**config.mk**
```make
export PLATFORM = asap7
export DESIGN_NAME = watch_ctrl
export DESIGN_NICKNAME = d
export VERILOG_FILES = /design/src/rtl/watch_ctrl.sv
export SDC_FILE = /design/constraint.sdc
export NUM_CORES = 1
export LEC_CHECK = 0
export ABC_CLOCK_PERIOD_IN_PS = 190
export BUFFER_PORTS_ARGS = -buffer_cell BUFx2_ASAP7_75t_R
export CELL_PAD_IN_SITES_DETAIL_PLACEMENT = 1
export CELL_PAD_IN_SITES_GLOBAL_PLACEMENT = 1
export CORE_ASPECT_RATIO = 0.8
export CORE_MARGIN = 1.5
export CORE_UTILIZATION = 37
export CORNER = BC
export DETAILED_ROUTE_END_ITERATION = 6
export GPL_TIMING_DRIVEN = 0
export PLACE_DENSITY = 0.8
export SETUP_SLACK_MARGIN = 5.0
export SYNTH_ARGS = -nofsm -noshare
export SYNTH_HDL_FRONTEND = slang
export SYNTH_SLANG_ARGS = --single-unit
export TNS_END_PERCENT = 5
```
**constraint.sdc**
```tcl
# times in ps, capacitances in fF
create_clock -name clk -period 190 [get_ports clk]
set_input_delay 9.5 -clock clk [delete_from_list [all_inputs] [get_ports clk]]
set_output_delay 9.5 -clock clk [all_outputs]
set_load 0.5 [all_outputs]
```
**src/rtl/watch_ctrl.sv**
```systemverilog
// Digital watch controller: HH:MM:SS timekeeping with a mode-driven field-set sequence.
// Optional alarm (extra set states, dismiss flag, alarm output) is enabled by defining WATCH_ALARM_EN.
module watch_ctrl #(
  parameter int unsigned HOUR_MAX = 23
) (
  input  logic       clk,
  input  logic       rst,
  input  logic       en_1hz,
  input  logic       btn_mode,
  input  logic       btn_inc,
  output logic [5:0] sec,
  output logic [5:0] min,
  output logic [4:0] hour,
  output logic [2:0] mode,
  output logic       blink,
  output logic       tick_min,
  output logic       alarm
);

  typedef enum logic [2:0] {
    RUN         = 3'd0,
    SET_HOUR    = 3'd1,
    SET_MIN     = 3'd2,
    SET_SEC     = 3'd3,
    SET_AL_HOUR = 3'd4,
    SET_AL_MIN  = 3'd5
  } state_e;

  localparam logic [4:0] HourMaxC = 5'(HOUR_MAX);

  state_e     state_q, state_d;
  logic [5:0] sec_q, sec_d;
  logic [5:0] min_q, min_d;
  logic [4:0] hour_q, hour_d;
  logic       blink_q, blink_d;
  logic       tick_min_q, tick_min_d;

  always_ff @(posedge clk) begin
    if (rst) begin
      state_q    <= RUN;
      sec_q      <= 6'd0;
      min_q      <= 6'd0;
      hour_q     <= 5'd0;
      blink_q    <= 1'b0;
      tick_min_q <= 1'b0;
    end else begin
      state_q    <= state_d;
      sec_q      <= sec_d;
      min_q      <= min_d;
      hour_q     <= hour_d;
      blink_q    <= blink_d;
      tick_min_q <= tick_min_d;
    end
  end

  always_comb begin
    state_d    = state_q;
    sec_d      = sec_q;
    min_d      = min_q;
    hour_d     = hour_q;
    blink_d    = blink_q;
    tick_min_d = 1'b0;

    // The seconds tick in RUN is applied even when btn_mode leaves RUN on the same edge.
    if (state_q == RUN && en_1hz) begin
      if (sec_q == 6'd59) begin
        sec_d = 6'd0;
        if (min_q == 6'd59) begin
          min_d      = 6'd0;
          tick_min_d = 1'b1;
          hour_d     = (hour_q == HourMaxC) ? 5'd0 : hour_q + 5'd1;
        end else begin
          min_d = min_q + 6'd1;
        end
      end else begin
        sec_d = sec_q + 6'd1;
      end
    end

    if (btn_mode) begin
      blink_d = 1'b0;
      case (state_q)
        RUN:         state_d = SET_HOUR;
        SET_HOUR:    state_d = SET_MIN;
        SET_MIN:     state_d = SET_SEC;
`ifdef WATCH_ALARM_EN
        SET_SEC:     state_d = SET_AL_HOUR;
        SET_AL_HOUR: state_d = SET_AL_MIN;
`endif
        default:     state_d = RUN;
      endcase
    end else begin
      if (state_q == RUN) begin
        blink_d = 1'b0;
      end else if (en_1hz) begin
        blink_d = ~blink_q;
      end
      if (btn_inc) begin
        case (state_q)
          SET_HOUR: hour_d = (hour_q == HourMaxC) ? 5'd0 : hour_q + 5'd1;
          SET_MIN:  min_d  = (min_q == 6'd59) ? 6'd0 : min_q + 6'd1;
          SET_SEC:  sec_d  = 6'd0;
          default:  ;
        endcase
      end
    end
  end

`ifdef WATCH_ALARM_EN
  logic [4:0] al_hour_q, al_hour_d;
  logic [5:0] al_min_q, al_min_d;
  logic       dismiss_q, dismiss_d;
  logic       alarm_q, alarm_d;
  logic       match_d;

  // Dismiss starts set so that the power-on 00:00 match with a cleared alarm time stays silent.
  always_ff @(posedge clk) begin
    if (rst) begin
      al_hour_q <= 5'd0;
      al_min_q  <= 6'd0;
      dismiss_q <= 1'b1;
      alarm_q   <= 1'b0;
    end else begin
      al_hour_q <= al_hour_d;
      al_min_q  <= al_min_d;
      dismiss_q <= dismiss_d;
      alarm_q   <= alarm_d;
    end
  end

  // Match is evaluated on next-state values so alarm rises on the same edge the time reaches it.
  always_comb begin
    al_hour_d = al_hour_q;
    al_min_d  = al_min_q;
    if (btn_inc && !btn_mode) begin
      if (state_q == SET_AL_HOUR) begin
        al_hour_d = (al_hour_q == HourMaxC) ? 5'd0 : al_hour_q + 5'd1;
      end
      if (state_q == SET_AL_MIN) begin
        al_min_d = (al_min_q == 6'd59) ? 6'd0 : al_min_q + 6'd1;
      end
    end
    match_d   = (hour_d == al_hour_d) && (min_d == al_min_d);
    dismiss_d = dismiss_q;
    if (!match_d) begin
      dismiss_d = 1'b0;
    end else if (state_q == RUN && btn_inc && !btn_mode) begin
      dismiss_d = 1'b1;
    end
    alarm_d = (state_d == RUN) && match_d && !dismiss_d;
  end

  assign alarm = alarm_q;
`else
  assign alarm = 1'b0;
`endif

  assign sec      = sec_q;
  assign min      = min_q;
  assign hour     = hour_q;
  assign mode     = state_q;
  assign blink    = blink_q;
  assign tick_min = tick_min_q;

endmodule

```
[Word level (Yosys, flattened, before mapping)]
Cells that the tools add are included.
Storage, ports and cells
  word-level logic and storage cells: 42
  output and inout bits: 23
  bits in registers: 22
  input port bits: 5
Cells by class
  bitwise gates (word level): 3
  eq/ne operators: 6
  add/sub/neg operators: 3
  mux-type cells: 20
  reduce and logical (&&, ||, !) cells: 4
Operator list (count)
  $mux W6: 11
  $mux W5: 7
  $add A6 B1 Y6 const B: 2
  $eq A6 B6 Y1 const B: 2
  $eq A3 B2 Y1 const B: 2
  $pmux W2 S3: 1
  $reduce_or A3 Y1: 2
  $add A5 B1 Y5 const B: 1
  $eq A5 B5 Y1 const B: 1
  $eq A3 B1 Y1 const B: 1
  $logic_not A3 Y1: 1
  $not A1 Y1: 3
  $logic_and A1 B1 Y1: 1
  $mux W1: 1

[Depth between registers and ports, before layout]
Gate-level depths: netlist (run 1).
  depth after elaboration: 8
  mapped depth: 8
  gate-level depth less buffers: 5

[Worst setup path before layout (run 1)]
No wires, ideal clock.
  kind: flip-flop to flip-flop
  start point: reg state_q[1], in the netlist mode[1]
  end point: reg min_q[4], in the netlist min[4]
  arrival time: 174.0 ps
  path buffers: 2
  stages on the path, launching flop included: 8
  setup time: 15.4 ps
  slack: 0.6 ps
  period minus slack after synthesis: 189.4 ps
  required time: 174.6 ps
  path through: DFFHQNx1 -> NAND3x2 -> OR3x1 -> BUFx6f -> OA22x2 -> BUFx6f -> OR4x1 -> AOI21x1
On the way
  longest elaborated chain between the ends: 6
  elaborated cells between the ends (all ways): 7
  classes of those cells: eq/ne (1); mux (4); reduce/logical (2)
RTL lines
  start: declaration: line 31  | state_e state_q, state_d;
  start signal: assignment: line 47  | state_q <= state_d;
  $logic_not A3 Y1: line 65  | if (state_q == RUN && en_1hz) begin
  $logic_and A1 B1 Y1: line 65
  $mux W6: line 65
  $mux W6: line 99  | case (state_q)
  $mux W6: line 98  | if (btn_inc) begin
  $mux W6 *: line 80  | if (btn_mode) begin
  end signal: assignment: line 49  | min_q <= min_d;
  end: declaration: line 33  | logic [5:0] min_q, min_d;
Mark *: on every way between the ends. The rest lies on a longest branch, timed or not.
A chain may end at the register's enable or synchronous reset.

[Final worst setup path (run 1)]
  start point: reg state_q[0], in the netlist mode[0]
  end point: reg min_q[4], in the netlist min[4]
Same word-level chain as after synthesis.

==> flow_summary.toml, run 1 <==
[run_status]
status = "completed"

[die]
placeable_core_region_um2 = 41.6
row_count = 21
fp.dieArea_um2 = 92.5
io_pins = 28
start_util_pct = 38.8
die_width_um = 10.4
floorplan.die.height_um = 8.91

[final_layout]
fin_nets = 183
signed_area_change_from_the_synthesized_netlist_to_the_final_layout_pct = 30.6
register_area_um2 = 6.15
num-fill-cells = 309
antennaDiodeCount = 0
multi_input_comb_area_um2 = 8.03
post-route-cell-area_um2 = 21.1
proportion_of_layout_cells_with_a_drive_suffix_above_1_pct = 46.3

[sta]
timing.final.max_slew_violations = 0
setup_viol = 0
final.setup_skew_ps = 3.63
timing.fmax_mhz = 5400
max_slew.worst_pin.slew_ps = 42.3
setup_repair_after_global_routing_missed_its_margin = "yes"
layout_min_cycle_time_ps = 185
timing.final.ws_setup_ps = 4.91
post-route-period-util_pct = 97.4
fin_hold_ws_ps = 4.77
max-slew-margin-rel_pct = 86.8
final-hold-violation-count = 0

[clocking]
clk_latency_ps = 36
number_of_h_tree_branching_levels = 1
clk_pin_slew_ps = 28
ctsRootBufferMaster = "BUFx2_ASAP7_75t_R"
tritoncts_clock_tree = "done"
cts.sinks = 21
cts_made_buffers = 3
cts-root-to-sink-buffers = 2

[pwr]
power.density_mw_per_mm2 = 15800
leakage_power_nw = 15.2
p_total_w = 0.000334
worst_ir_drop_vdd_mv = 4.02

[logic_synthesis]
most_instantiated_library_cell_after_synthesis = "INVx1_ASAP7_75t_R"
ys.flop_type = "DFFHQNx1_ASAP7_75t_R"
synth.ff_latch_count = 21
synth-warning-count = 1
yosysUniqueCellTypes = 26
number_of_instances_in_the_synthesized_netlist = 131
synth-simple-area-share_pct = 32.4
synthesis.area_um2 = 16.2
area_fraction_of_the_dominant_cell_type_after_synthesis_pct = 37.9
ys_async_sr_fraction_pct = 0
synth_largest_area_cell = "DFFHQNx1_ASAP7_75t_R"
synthXorXnorAreaFrac_pct = 4.96
syn-mean-instance-area_um2 = 0.123
adder_and_majority_cell_fraction_of_the_synthesized_area_pct = 0
netlist_top_cells_count = "INVx1_ASAP7_75t_R, DFFHQNx1_ASAP7_75t_R, AND3x1_ASAP7_75t_R"
dominant_combinational_cell_family_by_area_after_synthesis = "simple AND/OR/NAND/NOR gates"
synth_seq_area_share_pct = 37.9
compound_gate_fraction_of_synth_area_pct = 12.4
post_synth_main_area_contributors = "DFFHQNx1_ASAP7_75t_R, INVx1_ASAP7_75t_R, AND3x1_ASAP7_75t_R"

[detailed_routing]
viasPerCell = 5.67
routedWlPerCell_um = 1.57
finalWirelength_um = 343
detail_route.first_pass.iterations = 2
drc = 0
via_count = 1242
detail-route-antenna-nets = 0
drt_iter0_drc = 8

[placed_design]
place_area_um2 = 19.2
place_ws_ps = -8.34
gpl.final_weighted_congestion = 0.478
portBuffers = 24
estimated_wirelength_of_the_detail_placed_design_um = 261

[grt]
grt_pass1_wl_um = 538
grt_remaining_overflow = 0
vias_in_the_first_global_route = 1233
grt_start_max_net_pins = 13
global_routing_usage_summed_across_all_routing_layers_pct = 4.40

[worst_setup_path]
maximum_fanout_along_the_worst_path = 6
timing.critical_path.to_type = "register"
timing_worst_setup_path_type = "reg2reg"
worst-endpoint-arrival_ps = 211
critical_path.startpoint_type = "register"
worstPathRequired_ps = 216

[job]
max-cap-violations = 0

[min_path]
min_path_type = "in2reg"
==> layout make-up <==
type                    count  area share, %
tie cells                   2          0.415
plain buffers               6           3.11
flip-flops and latches     21           29.2
inverters                  26           5.46
well taps                  42           5.81
multi-input cells          76           38.1
clock buffers               4           2.14
repair buffers             42           15.8
==> sequential cells by signal, indices dropped and copies added (netlist names) <==
register / flops
min: 6
sec: 6
hour: 5
mode: 2
blink: 1
tick_min: 1
==> cell families after synthesis <==
logic type / Yosys count
flip-flops: 21
other: 1
AND/OR/NAND/NOR: 52
buffers and inverters: 33
XOR/XNOR: 5
AO/OA/AOI/OAI: 19
==> path summary, 6_finish.rpt <==
kind	startpoint	endpoint	slack [ps]	cells past startpoint
hold reg to reg	sec[1]$_SDFF_PP0_	sec[1]$_SDFF_PP0_	51	2
setup / recovery	mode[0]$_SDFFE_PP0P_	min[4]$_SDFF_PP0_	5	7
hold / removal	btn_mode	mode[1]$_SDFFE_PP0P_	5	3
setup reg to reg	mode[0]$_SDFFE_PP0P_	min[4]$_SDFF_PP0_	5	7
==> critical path: stages (launching register included) <==
cell,delay (ps)
DFFHQNx1_ASAP7_75t_R,43
BUFx6f_ASAP7_75t_R,17
BUFx6f_ASAP7_75t_R,13
INVx2_ASAP7_75t_R,5
OR4x1_ASAP7_75t_R,32
OA22x2_ASAP7_75t_R,26
OR4x1_ASAP7_75t_R,30
AOI21x1_ASAP7_75t_R,9
==> layer usage <==
metal	GRT usage, %	wire length [um]	vias up
M7	0	0	-
M6	0	0	0
M5	1.39	13	0
M4	2.27	18	20
M3	9.53	177	43
M2	8.13	133	662
M1	-	-	517
==> per-stage QoR <==
| stage | cells | TNS, ps | util (%) |
|---|---|---|---|
| CTS | 212 | -2.51 | 49.1 |
| global route | 219 | -1.80 | 50.7 |
| floorplan | 132 | 0 | - |
| global placement | 198 | -11.6 | 46.1 |
| detailed placement | 198 | -22.0 | 46.1 |
| finish | 219 | 0 | 50.7 |
==> repair_timing <==
action,4_1_cts,5_1_grt
endpoints found under the hold margin,7,3
pin swaps,7,13
setup buffers,5,6
hold buffers,5,2
resized for setup,1,1
endpoints found under the setup margin,8,9
==> where the power goes <==
| part | switching (W) | total (W) | internal [W] |
|---|---|---|---|
| Clock | 0.0000523 | 0.000109 | 0.0000570 |
| Sequential | 0.00000485 | 0.000176 | 0.000171 |
| Combinational | 0.0000201 | 0.0000480 | 0.0000279 |
==> cells in the final DEF (no fill, tap or decap), drive strengths merged <==
master / n
AOI21: 3
OAI21: 5
AND2: 8
OR5: 3
XOR2: 1
OR4: 8
OR3: 6
AND3: 9
TIELO: 2
AND5: 3
INV: 26
BUF: 52
NAND2: 7
AO21: 7
XNOR2: 4
NAND3: 1
DFFHQN: 21
OA21: 3
OR2: 4
OA22: 1
NOR2: 3
Power figures use the tool's default switching activity.
==> inputs of run 2 (changes only) <==
- CELL_PAD_IN_SITES_DETAIL_PLACEMENT: 1 -> 0
- GPL_TIMING_DRIVEN: 0 -> not set
==> run 2 against run 1 <==
Effect of this change:
- non-clock buffer count down 8
- core utilization fell by 2.6 points
- routed wire length is 15% lower
- sequential cell count unchanged
- critical path depth down 1
- total power down 12%
- sequential power about the same
- clock power down 29%
- first-iteration DRC count up 100%
- clock skew shrank 0.98 ps
- combinational power decreased by 18%
- final area decreased by 5.0%
- critical endpoint is now min[5]$_SDFF_PP0_
- largest power group unchanged
- highest routed layer unchanged
==> flow_summary.toml, run 2 (same netlist as run 1, synthesis figures left out) <==
[die]
fp.dieArea_um2 = 92.5
start_util_pct = 38.8
io_pins = 28
row_count = 21
floorplan.die.height_um = 8.91
die_width_um = 10.4
placeable_core_region_um2 = 41.6

[run_status]
status = "completed"

[worst_setup_path]
timing_worst_setup_path_type = "reg2reg"
timing.critical_path.to_type = "register"
maximum_fanout_along_the_worst_path = 7
worstPathRequired_ps = 217
rr_startpoint = "mode[0]$_SDFFE_PP0P_"
worst-endpoint-arrival_ps = 208
critPathLaunch = "mode[0]$_SDFFE_PP0P_"
critical_path.startpoint_type = "register"
ff2ff_path_depth = 6

[detailed_routing]
viasPerCell = 5.64
detail-route-antenna-nets = 0
m4WireLength_um = 17
detailroute.wirelength.m3_um = 139
finalWirelength_um = 293
detail_route.wirelength.m2_um = 123
drc = 0
drt_iter0_drc = 16
via_count = 1191
routedWlPerCell_um = 1.39
detail_route.first_pass.iterations = 2

[clocking]
ctsRootBufferMaster = "BUFx2_ASAP7_75t_R"
tritoncts_clock_tree = "done"
clk_latency_ps = 34
cts_made_buffers = 3
number_of_h_tree_branching_levels = 1
clk_pin_slew_ps = 26
cts.sinks = 21
cts-root-to-sink-buffers = 2

[pwr]
p_clk_share_pct = 26.5
leakage_power_nw = 14.1
worst_ir_drop_vdd_mv = 3.66
power.switching_w = 0.0000723
power.share.switching_pct = 24.7
power.density_mw_per_mm2 = 14600
p_int_w = 0.000221
p_total_w = 0.000293
power.share.sequential_pct = 60.0
combPwrFrac_pct = 13.4

[final_layout]
proportion_of_layout_cells_with_a_drive_suffix_above_1_pct = 43.8
finish.cell_count_without_fillers = 211
signed_area_change_from_the_synthesized_netlist_to_the_final_layout_pct = 24.0
layout.cells.most_common_list = "BUFx2_ASAP7_75t_R, INVx1_ASAP7_75t_R, DFFHQNx1_ASAP7_75t_R"
fin_nets = 175
postLayoutCoreUtil_pct = 48.1
mostFrequentLayoutCell = "BUFx2_ASAP7_75t_R"
antennaDiodeCount = 0

[sta]
layout_min_cycle_time_ps = 181
final-hold-violation-count = 0
post-route-period-util_pct = 95.1
timing.final.max_slew_violations = 0
max-slew-margin-rel_pct = 83.5
setup_repair_after_global_routing_missed_its_margin = "yes"
setup_viol = 0
timing.fmax_mhz = 5530
final.setup_skew_ps = 2.65
max_slew.worst_pin.slew_ps = 52.9
finalSetupTns_ps = 0

[job]
max-cap-violations = 0

[grt]
vias_in_the_first_global_route = 1181
grt_pass1_wl_um = 507
global_routing_usage_summed_across_all_routing_layers_pct = 4.18
grt_remaining_overflow = 0
grt_start_max_net_pins = 12

[placed_design]
portBuffers = 25
estimated_wirelength_of_the_detail_placed_design_um = 242
gpl.final_weighted_congestion = 0.478
dp_cells = 203

[min_path]
hold-path-cell-count = 4
min-delay-start = "btn_mode"
min_path_type = "in2reg"
-- run 2: cell count changes in the layout (fill, tap and decap cells not counted), sizes merged --
cell / delta
BUF: -8
-- run 2: power by group through the flow --
stage,clock (W),sequential (W),combinational (W)
2_1_floorplan,0,0.000183,0.0000309
3_3_place_gp,0,0.000183,0.0000382
3_5_place_dp,0,0.000183,0.0000384
4_1_cts,0.0000797,0.000176,0.0000398
5_1_grt,0.0000838,0.000177,0.0000417
6_report,0.0000778,0.000176,0.0000395
-- run 2: area by class of cell --
type / instances / area [um^2]
fill: 220 / 21.6
multi-input combinational: 76 / 8.05
sequential: 21 / 6.14
timing repair buffer: 40 / 3.09
tap: 42 / 1.22
inverter: 26 / 1.15
clock buffer: 4 / 0.292
tie: 2 / 0.0875
-- run 2: repair_timing --
| item | in CTS | in global routing |
|---|---|---|
| setup buffers | 0 | 1 |
| pin swaps | 1 | 5 |
| endpoints found under the hold margin | 5 | 0 |
| hold buffers | 3 | 0 |
| setup endpoints to repair | 3 | 6 |
| gates resized for setup | 0 | 1 |
-- run 2: path summary, 6_finish.rpt --
check                           slack, ps            endpoint
worst max-delay path                    9   min[5]$_SDFF_PP0_
worst min-delay path                    5  blink$_SDFFE_PP0P_
worst max register to register          9   min[5]$_SDFF_PP0_
worst min register to register         50   sec[1]$_SDFF_PP0_
-- run 2: metrics by stage --
step | setup slack [ps] | hold WS [ps] | cell area, um^2
global route | 4.04 | 6.01 | 20.0
CTS | 5.86 | 4.45 | 19.9
detailed placement | 3.04 | 28.7 | 19.4
finish | 9.24 | 5.04 | 20.0
floorplan | 3.92 | 13.2 | 16.2
global placement | 3.37 | 28.3 | 19.4
-- run 2: layer usage --
layer  share of wire, %  GRT usage, %
M6                    0             0
M4                  5.8          1.97
M3                   47          8.47
M7                    0             0
M5                  4.4          1.20
M2                   42          8.65
-- run 2: critical path, stage by stage, from the launching register on --
cell and delay [ps]:
DFFHQNx1_ASAP7_75t_R 49, BUFx3_ASAP7_75t_R 22, INVx2_ASAP7_75t_R 7, OR4x1_ASAP7_75t_R 30
OA22x2_ASAP7_75t_R 27, OR4x1_ASAP7_75t_R 30, AOI21x1_ASAP7_75t_R 8
==> inputs of run 3 (changes only) <==
- CORE_UTILIZATION: 37 -> 39
- CTS_BUF_LIST: not set -> BUFx8_ASAP7_75t_R
- PLACE_DENSITY: 0.8 -> 0.83
==> run 3 against run 2 <==
Effect of this change:
- sequential cell count is the same
- clock power grew 62%
- combinational power grew 10%
- global-route usage is essentially flat
- die area shrank 3.5%
- final area grew 3.1%
- highest routed layer unchanged
- register-to-register slack is essentially flat
- setup slack lost 0.90 ps
- sequential power is essentially flat
- count of clock-buffer cells in the layout shrank 1
- critical path type unchanged
- core utilization grew 5.1 points
==> flow_summary.toml, run 3 (same netlist as run 1, synthesis figures left out) <==
[run_status]
status = "completed"

[placed_design]
gpl.final_weighted_congestion = 0.499
estimated_wirelength_of_the_detail_placed_design_um = 243
portBuffers = 25
place_area_um2 = 19.7

[clocking]
number_of_h_tree_branching_levels = 1
tritoncts_clock_tree = "done"
ctsRootBufferMaster = "BUFx8_ASAP7_75t_R"
cts-root-to-sink-buffers = 2
cts.sinks = 21
cts_made_buffers = 3
clk_latency_ps = 34
clk_pin_slew_ps = 11

[pwr]
leakage_power_nw = 15.0
power.switching_w = 0.0000761
power.density_mw_per_mm2 = 16800
power.share.switching_pct = 21.9
power.share.sequential_pct = 51.3
p_total_w = 0.000347
combPwrFrac_pct = 12.6
p_clk_share_pct = 36.1
p_int_w = 0.000271
worst_ir_drop_vdd_mv = 4.92

[detailed_routing]
routedWlPerCell_um = 1.39
drt_iter0_drc = 13
via_count = 1186
detailroute.wirelength.m3_um = 134
detail_route.wirelength.m2_um = 125
viasPerCell = 5.59
m4WireLength_um = 25
drc = 0
detail-route-antenna-nets = 0
detail_route.first_pass.iterations = 3
finalWirelength_um = 294

[worst_setup_path]
timing.critical_path.to_type = "register"
critical_path.startpoint_type = "register"
path_common_cell = "OR4x1_ASAP7_75t_R"
timing_worst_setup_path_type = "reg2reg"
critPathSlowestCell = "DFFHQNx2_ASAP7_75t_R"
worstPathRequired_ps = 214
critical_path.max_stage_delay_ps = 50
worst-endpoint-arrival_ps = 206
worstPathCellList = "BUFx3 -> INVx2 -> OR4x1 -> OA22x2 -> OR4x1 -> AOI21x1"
maximum_fanout_along_the_worst_path = 7

[sta]
final-hold-violation-count = 0
max_slew.worst_pin.slew_ps = 54.1
fin_hold_ws_ps = 3.56
timing.fmax_mhz = 5500
setup_viol = 0
layout_min_cycle_time_ps = 182
setup_repair_after_global_routing_missed_its_margin = "yes"
final.setup_skew_ps = 1.15
post-route-period-util_pct = 95.6
max-slew-margin-rel_pct = 83.1
timing.final.max_slew_violations = 0
finalSetupTns_ps = 0

[die]
row_count = 20
floorplan.die.height_um = 8.76
fp.dieArea_um2 = 89.3
start_util_pct = 41.7
io_pins = 28
placeable_core_region_um2 = 38.8
die_width_um = 10.2

[final_layout]
register_area_um2 = 6.15
num-fill-cells = 201
signed_area_change_from_the_synthesized_netlist_to_the_final_layout_pct = 27.8
fin_nets = 178
mostFrequentLayoutCell = "BUFx2_ASAP7_75t_R"
antennaDiodeCount = 0
proportion_of_layout_cells_with_a_drive_suffix_above_1_pct = 44.2
post-route-cell-area_um2 = 20.6
layout.cells.most_common_list = "BUFx2_ASAP7_75t_R, INVx1_ASAP7_75t_R, DFFHQNx1_ASAP7_75t_R"
multi_input_comb_area_um2 = 8.03

[grt]
grt_pass1_wl_um = 491
grt_start_max_net_pins = 12
grt_remaining_overflow = 0
global_routing_usage_summed_across_all_routing_layers_pct = 4.22
vias_in_the_first_global_route = 1133

[min_path]
min_path_type = "in2reg"

[job]
max-cap-violations = 0
==> run 3: changes by cell type in the layout (fill, tap and decap cells not counted), sizes merged <==
cell	change
BUF	+2
INV	+1
==> run 3: power by group through the flow <==
stage          sequential, W  combinational (W)  clock [W]
2_1_floorplan       0.000183          0.0000309          0
3_3_place_gp        0.000183          0.0000413          0
3_5_place_dp        0.000183          0.0000419          0
4_1_cts             0.000178          0.0000429   0.000127
5_1_grt             0.000178          0.0000461   0.000131
6_report            0.000178          0.0000436   0.000126
==> run 3: metal layers <==
layer | up-vias | part of all wire (%) | global-route usage, %
M2 | 602 | 43 | 9.03
M3 | 58 | 46 | 8.21
M4 | 18 | 8.5 | 2.37
M1 | 508 | - | -
M7 | - | 0 | 0
M5 | 0 | 2.7 | 1.04
M6 | 0 | 0 | 0
==> run 3: final timing paths <==
check / startpoint / end / slack [ps] / depth (start not counted)
setup / recovery: mode[0]$_SDFFE_PP0P_ / min[5]$_SDFF_PP0_ / 8 / 6
hold / removal: rst / min[4]$_SDFF_PP0_ / 4 / 3
setup reg to reg: mode[0]$_SDFFE_PP0P_ / min[5]$_SDFF_PP0_ / 8 / 6
hold reg to reg: sec[1]$_SDFF_PP0_ / sec[1]$_SDFF_PP0_ / 51 / 2
==> run 3: worst max-delay path, delay by kind of cell, from the launching register on <==
family,cells,cell delay [ps]
AOI/OAI and AO/OA,2,37
and+or+nand+nor,2,60
buffers and inverters,2,24
DFF,1,50
==> run 3: repair_timing <==
item | 4_1_cts | 5_1_grt
setup endpoints to repair | 1 | 2
endpoints found under the hold margin | 4 | 0
hold buffers | 2 | 0
pin swaps | 0 | 4
gates resized for setup | 1 | 0
setup buffers | 0 | 2
==> run 3: cell type report <==
class / count / area share, %
clock buffer: 3 / 2.54
clock inverter: 1 / 0.212
inverter: 26 / 5.58
multi-input combinational: 76 / 38.9
sequential: 21 / 29.8
tap: 40 / 5.65
tie: 2 / 0.424
timing repair buffer: 43 / 16.9
==> run 3: metrics by stage <==
step / utilization (%) / setup WS [ps] / cells
2_1_floorplan: - / 3.92 / 132
3_3_place_gp: 50.9 / 3.86 / 204
3_5_place_dp: 50.9 / 3.07 / 204
4_1_cts: 52.8 / 7.48 / 210
5_1_grt: 53.2 / 4.21 / 212
6_report: 53.2 / 8.34 / 212
